--- src/rtl/exchange_pkg.sv ---
// rtl/exchange_pkg.sv - shared state encoding and neighbor count for the exchange scheduler
package exchange_pkg;

    localparam int NEIGHBOR_COUNT = 8;

    typedef enum logic [2:0] {
        ST_IDLE      = 3'd0,
        ST_COMPUTE   = 3'd1,
        ST_WAIT_CTS  = 3'd2,
        ST_SEND      = 3'd3,
        ST_WAIT_DONE = 3'd4,
        ST_ADVANCE   = 3'd5,
        ST_ERROR     = 3'd6
    } state_t;

endpackage

--- src/rtl/watchdog_counter.sv ---
// rtl/watchdog_counter.sv - handshake wait watchdog; expired once the count reaches TIMEOUT_CYCLES-1
module watchdog_counter #(
    parameter int TIMEOUT_CYCLES = 1024
) (
    input  logic clk,
    input  logic reset,
    input  logic clear,
    input  logic enable,
    output logic expired
);

    localparam int W = (TIMEOUT_CYCLES > 1) ? $clog2(TIMEOUT_CYCLES) : 1;
    localparam logic [W-1:0] LIMIT = (TIMEOUT_CYCLES > 0) ? W'(TIMEOUT_CYCLES - 1) : '0;
    localparam logic [W-1:0] ONE = W'(1);

    logic [W-1:0] count;

    // Holds at the limit so a stalled consumer never sees the count wrap.
    always_ff @(posedge clk) begin
        if (reset || clear) begin
            count <= '0;
        end else if (enable && !expired) begin
            count <= count + ONE;
        end
    end

    assign expired = (TIMEOUT_CYCLES > 0) && (count == LIMIT);

endmodule

--- src/rtl/exchange_scheduler.sv ---
// rtl/exchange_scheduler.sv - per-layer compute/halo-exchange sequencer for one PPU tile
module exchange_scheduler
    import exchange_pkg::*;
#(
    parameter int NEIGHBOR_COUNT = exchange_pkg::NEIGHBOR_COUNT,
    parameter int GROUP_WIDTH    = 8,
    parameter int TIMEOUT_CYCLES = 1024
) (
    input  logic                      clk,
    input  logic                      reset,
    input  logic                      start,
    input  logic [GROUP_WIDTH-1:0]    group_count,
    input  logic [NEIGHBOR_COUNT-1:0] neighbor_mask,
    input  logic                      cycle_done,
    input  logic                      local_send_done,
    input  logic [NEIGHBOR_COUNT-1:0] neighbor_cts,
    input  logic [NEIGHBOR_COUNT-1:0] neighbor_exchange_done,
    output logic                      compute_enable,
    output logic                      send_enable,
    output logic                      clear_to_send,
    output logic                      exchange_done,
    output logic                      channel_group_done,
    output logic                      layer_done,
    output logic [GROUP_WIDTH-1:0]    group_index,
    output logic                      busy,
    output logic                      timeout_error
);

    localparam logic [GROUP_WIDTH-1:0] ONE = GROUP_WIDTH'(1);

    state_t                    state;
    state_t                    next_state;
    logic [GROUP_WIDTH-1:0]    count_q;
    logic [NEIGHBOR_COUNT-1:0] mask_q;
    logic                      cts_ok;
    logic                      xchg_ok;
    logic                      last_group;
    logic                      expired;
    logic                      wd_clear;
    logic                      wd_enable;

    // An absent neighbor counts as ready, so an empty mask passes straight through.
    assign cts_ok     = (neighbor_cts & mask_q) == mask_q;
    assign xchg_ok    = (neighbor_exchange_done & mask_q) == mask_q;
    assign last_group = group_index == (count_q - ONE);

    always_comb begin
        next_state = state;
        case (state)
            ST_IDLE:      if (start && group_count != '0) next_state = ST_COMPUTE;
            ST_COMPUTE:   if (cycle_done) next_state = ST_WAIT_CTS;
            ST_WAIT_CTS: begin
                if (cts_ok)       next_state = ST_SEND;
                else if (expired) next_state = ST_ERROR;
            end
            ST_SEND:      if (local_send_done) next_state = ST_WAIT_DONE;
            ST_WAIT_DONE: begin
                if (xchg_ok)      next_state = ST_ADVANCE;
                else if (expired) next_state = ST_ERROR;
            end
            ST_ADVANCE:   next_state = last_group ? ST_IDLE : ST_COMPUTE;
            ST_ERROR:     next_state = ST_ERROR;
            default:      next_state = ST_IDLE;
        endcase
    end

    assign wd_clear  = (next_state == ST_WAIT_CTS  && state != ST_WAIT_CTS) ||
                       (next_state == ST_WAIT_DONE && state != ST_WAIT_DONE);
    assign wd_enable = (state == ST_WAIT_CTS  && !cts_ok) ||
                       (state == ST_WAIT_DONE && !xchg_ok);

    watchdog_counter #(
        .TIMEOUT_CYCLES(TIMEOUT_CYCLES)
    ) u_watchdog (
        .clk    (clk),
        .reset  (reset),
        .clear  (wd_clear),
        .enable (wd_enable),
        .expired(expired)
    );

    // Outputs decode next_state so each registered flag lines up with the state it describes.
    always_ff @(posedge clk) begin
        if (reset) begin
            state              <= ST_IDLE;
            count_q            <= '0;
            mask_q             <= '0;
            group_index        <= '0;
            compute_enable     <= 1'b0;
            send_enable        <= 1'b0;
            clear_to_send      <= 1'b0;
            exchange_done      <= 1'b0;
            channel_group_done <= 1'b0;
            layer_done         <= 1'b0;
            busy               <= 1'b0;
            timeout_error      <= 1'b0;
        end else begin
            state <= next_state;
            if (state == ST_IDLE && start) begin
                count_q     <= group_count;
                mask_q      <= neighbor_mask;
                group_index <= '0;
            end else if (state == ST_ADVANCE && !last_group) begin
                group_index <= group_index + ONE;
            end
            compute_enable     <= next_state == ST_COMPUTE;
            clear_to_send      <= next_state == ST_WAIT_CTS || next_state == ST_SEND;
            send_enable        <= next_state == ST_SEND;
            exchange_done      <= next_state == ST_WAIT_DONE;
            channel_group_done <= next_state == ST_ADVANCE;
            layer_done         <= (next_state == ST_ADVANCE && last_group) ||
                                  (state == ST_IDLE && start && group_count == '0);
            busy               <= next_state != ST_IDLE;
            timeout_error      <= next_state == ST_ERROR;
        end
    end

endmodule
--- config.mk ---
export PLATFORM = asap7
export DESIGN_NAME = exchange_scheduler
export DESIGN_NICKNAME = d
export VERILOG_FILES = /design/src/rtl/exchange_pkg.sv /design/src/rtl/watchdog_counter.sv /design/src/rtl/exchange_scheduler.sv
export SDC_FILE = /design/constraint.sdc
export NUM_CORES = 1
export LEC_CHECK = 0
export ABC_AREA = 0
export ABC_CLOCK_PERIOD_IN_PS = 260
export BUFFER_PORTS_ARGS = -buffer_cell BUFx4_ASAP7_75t_R
export CORE_UTILIZATION = 50
export CORNER = BC
export DETAILED_ROUTE_END_ITERATION = 8
export HOLD_SLACK_MARGIN = 3.0
export PLACE_DENSITY = 0.81
export SYNTH_ARGS = -nofsm -noshare
export SYNTH_HDL_FRONTEND = slang
export SYNTH_SLANG_ARGS = --single-unit
--- constraint.sdc ---
# times in ps, capacitances in fF
create_clock -name clk -period 260 [get_ports clk]
set_clock_uncertainty 20 [all_clocks]
set_input_delay 13 -clock clk [delete_from_list [all_inputs] [get_ports clk]]
set_output_delay 13 -clock clk [all_outputs]
set_load 0.5 [all_outputs]
==> results of run 1 <==
[power by group through the flow]
stage	clock network (W)	registers, W	logic, W
finish	0.000167	0.000308	0.000204
global route	0.000175	0.000309	0.000212
CTS	0.000168	0.000308	0.000203
detailed placement	0	0.000318	0.000177
global placement	0	0.000318	0.000176
floorplan	0	0.000315	0.000137
[stage by stage]
stage	power [W]	cells	cell area [sq um]	worst slack [ps]
floorplan	0.000453	248	32.8	3.04
global placement	0.000493	358	39.9	12.9
detailed placement	0.000495	358	39.9	9.94
CTS	0.000678	419	44.7	11.8
global route	0.000697	419	44.7	5.60
finish	0.000679	419	44.7	11.9
[worst min-delay path: cells and delay by family]
family	cells	cell delay, ps
AOI/OAI and AO/OA	1	14
buffers and inverters	1	16
and+or+nand+nor	3	37
[what timing repair did]
item / CTS / global route
hold endpoints to repair: 24 / 0
gates resized for setup: 0 / 0
setup endpoints to repair: 0 / 0
hold buffers: 53 / 0
setup buffers: 0 / 0
[path summary, 6_finish.rpt]
check / depth (start not counted) / from / end / slack [ps]
setup reg to reg: 8 / u_watchdog.count[2] / send_enable / 12
setup / recovery: 8 / u_watchdog.count[2] / send_enable / 12
hold reg to reg: 1 / group_index[5] / group_index[5] / 27
hold / removal: 5 / local_send_done / compute_enable / 7
[final cells by class]
cell class                 instances  area (sq um)  share of cell area [%]
clock buffer                       8         0.904                    2.02
inverter                          27          1.18                    2.64
multi-input combinational        167          17.9                    39.9
sequential                        45          13.1                    29.3
tap                               58          1.69                    3.78
timing repair buffer             114          9.96                    22.3
[sequential cells by signal, indices dropped and copies added, names as in the netlist]
name                flops
layer_done              1
exchange_done           1
u_watchdog.count       10
busy                    1
send_enable             1
state                   3
compute_enable          1
mask_q                  8
channel_group_done      1
timeout_error           1
group_index             8
clear_to_send           1
count_q                 8
[kinds of logic after synthesis]
family          synth area share, %
simple gates                   27.3
xor+xnor                       5.42
flops                          40.0
compound gates                 21.7
buf+inv                        5.60
[cells in the final DEF, fill, tap and decap left out]
master and count:
NOR3x1 3, OAI22x1 5, OA21x2 2, INVx1 27, NAND2x1 22, NAND3x1 2, AND4x1 5, DFFHQNx1 45
BUFx4 52, OAI21x1 11, OR3x1 17, XNOR2x2 4, OR4x2 1, AO221x1 1, OA22x2 4, BUFx12 2
AOI22x1 1, XOR2x1 1, AO22x1 1, AND3x1 11, BUFx3 9, BUFx2 59, NOR2x1 10, XOR2x2 6
OR5x1 3, AND2x2 12, AO21x1 10, AOI21x1 3, OR2x2 3, OR4x1 6, OA211x2 23
[metal layers]
layer | wire (um) | vias to the layer above | share of wire [%] | global-route usage [%]
M7 | 0 | - | 0 | 0
M6 | 0 | 0 | 0 | 0
M5 | 34 | 0 | 5.1 | 3.38
M4 | 53 | 34 | 7.9 | 2.80
M3 | 338 | 109 | 51 | 17.8
M2 | 243 | 1405 | 36 | 17.4
M1 | - | 1093 | - | -
==> impl_results.md, run 1 <==
* Fmax at 4030 MHz
* Yosys synthesis warning count at 1
* Unique masters post-synth at 28
* Tot GR Track Use at 8.52%
* Clock Latency Late Sink at 40 ps
* Die ar. at 102 sq um
* Fin crit period at 248 ps
* Lkg Pwr at 28.8 nW
* NetSw at 0.000189 W
* WP data required at 271 ps
* Clock H-tree levels at 2
* Grt ovf at 0
* Pwr Density at 15200 nW/um^2
* Synth Register Bits at 45
* VDD IR-drop max at 3.52 mV
* Hold WC Path Type: input pin to register
* FP Rows at 29
* IO Pins at 53
* Num CTS Buffers at 5
* Area delta synth->final at 36.2%
* HPWL after DPL at 486 um
* Chip height at 10.1 um
* Synth area leaders: DFFHQNx1 40%, OA211x2 8.2%, NAND2x1 5.9%
* Seq/Total Area, Yosys at 40.0%
* First-pass GRT wire length at 1.12 mm
* Synth Flop Type: DFFHQNx1
* Starting DRT DRC Count at 68
* Slowest-stage cell, CP: DFFHQNx1
* Ys async rst share at 0%
* Largest net degree at the start of global routing at 33
* ANT nets after route at 0
* Fill count at 315
* Detailed Route WL at 669 um
* Comb pwr share at 30.1%
* Sequential Power Share at 45.4%
* Largest delay contributor family on the critical path: simple AND/OR/NAND/NOR gates
* Post-Route Utilization at 71.0%
* Final Cycle Share at 95.4%
* Pre-antenna DRT Iters at 3
* Setup crit end kind: register
* CTS clk-pin slew, worst paths at 29 ps
* Internal power at 0.000490 W
* Share of cells above drive strength 1 at 49.0%
* Clk pwr share at 24.6%
* Maximum fanout along the worst path at 5
* Synth top area share at 40.0%
* Starting Density at 52.1%
* Number of global-route vias before repair at 2596
* Crit-path cells: OR4x1, OR5x1, BUFx3, NOR3x1, AO21x1, AND2x2, INVx1, NOR2x1
* Routed len/inst at 1.60 um
* Unrepaired setup endpoints after global routing: no
* Max Slew Vio Count at 0
* Critical Path AT at 259 ps
* DR vias/cell at 6.30
* Area of the mapped netlist at 32.8 sq um
* Setup crit start kind: register
* Status: finished clean
* Worst path buffer plus inverter count at 2
* Final Hold Viols at 0
* Avg Cell Area, Syn at 0.132 sq um
* Vias after detailed routing at 2641
* Clock sink total at 45
* Clk buf depth at 2
* Sw Share at 27.8%
* Most numerous cell in the Yosys netlist: DFFHQNx1
* Root Buffer: BUFx2
* Critical path type: register to register
* Post-synthesis cell count at 248
* Chip width at 10.1 um
* Placer Congestion at 0.563
* Setup TNS Final at 0 ps
* Crit-path max cell delay at 46 ps
* Core area at 63.0 sq um
* Fin Hold WS at 7.32 ps
* DRC at 0
* Setup Viol. Count Final at 0
* Syn_nets at 285
* Least-Margin Pin Slew at 87.4 ps
* Max Cap Viol at 0
* Max-slew headroom at 72.7%
* TritonCTS clock tree: built
* Antenna fix cells at 0
* Synth area leader: DFFHQNx1
* Final #Nets at 397
* Synth top cells by count: 45 x DFFHQNx1, 27 x INVx1, 23 x OA211x2
* IO buf count at 52
(Power assumes the default switching activity.)
==> run 2: changes to the inputs <==
--- a/config.mk
+++ b/config.mk
@@ -13,6 +13,7 @@
 export DETAILED_ROUTE_END_ITERATION = 8
 export HOLD_SLACK_MARGIN = 3.0
 export PLACE_DENSITY = 0.81
+export RECOVER_POWER = 50
 export SYNTH_ARGS = -nofsm -noshare
 export SYNTH_HDL_FRONTEND = slang
 export SYNTH_SLANG_ARGS = --single-unit
==> impl_results.md, run 2 (same netlist as run 1, synthesis figures left out) <==
* Antenna fix cells at 0 (unchanged)
* DR vias/cell at 6.30 (about the same)
* Overall power at 0.000679 W (about the same)
* Vias after detailed routing at 2639 (-0.076%)
* IO buf count at 52 (unchanged)
* Tot GR Track Use at 8.52% (unchanged)
* Fin crit period at 250 ps (+1.59 ps)
* Final WS setup at 10.3 ps (-1.59 ps)
* Num CTS Buffers at 5 (unchanged)
* Hold WC Path Type: input pin to register
* DRC at 0 (unchanged)
* Sw Share at 27.8% (about the same)
* Area delta synth->final at 36.2% (about the same)
* Clock H-tree levels at 2 (unchanged)
* CTS clk-pin slew, worst paths at 29 ps (about the same)
* Least-Margin Pin Slew at 98.6 ps (+11.2 ps)
* Max-slew headroom at 69.2% (-3.5 points)
* Status: finished clean
* Pre-antenna DRT Iters at 3 (unchanged)
* Setup crit start kind: register
* Maximum fanout along the worst path at 5 (unchanged)
* Largest register FFs at 10 (unchanged)
* Die ar. at 102 sq um (unchanged)
* Clock Latency Late Sink at 40 ps (about the same)
* WP data required at 271 ps (about the same)
* Largest net degree at the start of global routing at 33 (unchanged)
* Number of global-route vias before repair at 2596 (unchanged)
* TritonCTS clock tree: built
* First-pass GRT wire length at 1.12 mm (unchanged)
* Final #Nets at 397 (unchanged)
* HPWL after DPL at 486 um (unchanged)
* Starting DRT DRC Count at 67 (-1.5%)
* Dpl cells at 358 (unchanged)
* Non-Filler Instances at 419 (unchanged)
* Share of cells above drive strength 1 at 49.0% (unchanged)
* Max Cap Viol at 0 (unchanged)
* DR WL M3 at 338 um (unchanged)
* Critical Path AT at 261 ps (+2 ps)
* Root Buffer: BUFx2
* Cts hold-fix bufs at 53 (unchanged)
* Clk buf depth at 2 (unchanged)
* Most frequent cells in the layout: 61 x BUFx2, 52 x BUFx4, 45 x DFFHQNx1
* Unrepaired setup endpoints after global routing: no
* Core area at 63.0 sq um (unchanged)
* Detailed Route WL at 668 um (-0.15%)
* Starting Density at 52.1% (unchanged)
* Critical path type: register to register
* Largest register by flop count: u_watchdog.count
* Cts repair resizes at 0 (unchanged)
* Setup TNS Final at 0 ps (unchanged)
* Max Slew Vio Count at 0 (unchanged)
* ANT nets after route at 0 (unchanged)
* Fmax at 4000 MHz (-0.64%)
* Routed len/inst at 1.59 um (-0.15%)
* NetSw at 0.000189 W (about the same)
* Pwr Density at 15200 nW/um^2 (about the same)
* Lkg Pwr at 28.7 nW (-0.27%)
* Sequential Power Share at 45.3% (about the same)
* M4 wire len at 53 um (unchanged)
* Clk pwr share at 24.6% (about the same)
* M2 wire length at 241 um (-0.82%)
* Post-Route Utilization at 70.9% (about the same)
* Grt ovf at 0 (unchanged)
* # Post-CTS Setup Buffers at 0 (unchanged)
* Commonest non-fill, non-tap cell in the layout: BUFx2
* Final Cycle Share at 96.0% (+0.61 points)
* Chip height at 10.1 um (unchanged)
* FP Rows at 29 (unchanged)
* Comb pwr share at 30.1% (about the same)
* Setup Viol. Count Final at 0 (unchanged)
* Place WS at 9.94 ps (unchanged)
* Setup crit end kind: register
* IO Pins at 53 (unchanged)
* Clock sink total at 45 (unchanged)
* Chip width at 10.1 um (unchanged)
* Internal power at 0.000490 W (about the same)
* Final Hold Viols at 0 (unchanged)
* VDD IR-drop max at 3.52 mV (about the same)
* Placer Congestion at 0.563 (unchanged)
[run 2: cell count changes in the layout (fill, tap and decap cells not counted)]
cell   delta
BUFx2     +2
BUFx3     -2
[run 2: worst max-delay path, stage by stage, from the launching register on]
cell and delay [ps]:
DFFHQNx1 46, OR4x1 39, OR5x1 37, BUFx2 19, NOR3x1 14, AO21x1 23
AND2x2 21, INVx1 11, NOR2x1 9
[run 2: worst paths after layout]
check | endpoint | cells after the start | slack (ps) | startpoint
worst min register to register | group_index[5] | 1 | 27 | group_index[5]
worst min-delay path | compute_enable | 5 | 8 | local_send_done
worst max-delay path | send_enable | 8 | 10 | u_watchdog.count[2]
worst max register to register | send_enable | 8 | 10 | u_watchdog.count[2]
[run 2: power groups by stage]
stage | logic, W | registers, W | clock network [W]
after detailed placement | 0.000177 | 0.000318 | 0
final | 0.000204 | 0.000308 | 0.000167
after global routing | 0.000212 | 0.000309 | 0.000175
after CTS | 0.000203 | 0.000308 | 0.000168
after global placement | 0.000176 | 0.000318 | 0
after floorplan | 0.000137 | 0.000315 | 0
[run 2: cell type report]
class                   instances  area (sq um)
repair buffers                114          9.93
inverters                      27          1.18
flip-flops and latches         45          13.1
fillers                       314          18.3
well taps                      58          1.69
multi-input cells             167          17.9
clock buffers                   8         0.904
[run 2: stage by stage]
step,instance area [sq um],hold slack [ps]
detailed placement,39.9,11.9
global route,44.7,7.71
floorplan,32.8,4.08
finish,44.7,7.78
CTS,44.7,7.31
global placement,39.9,11.4
[run 2: metal layers]
metal	GRT usage (%)	vias up	share of wire, %
M1	-	1093	-
M2	17.4	1401	36
M3	17.8	111	51
M4	2.80	34	7.9
M5	3.38	0	5.1
M6	0	0	0
M7	0	-	0
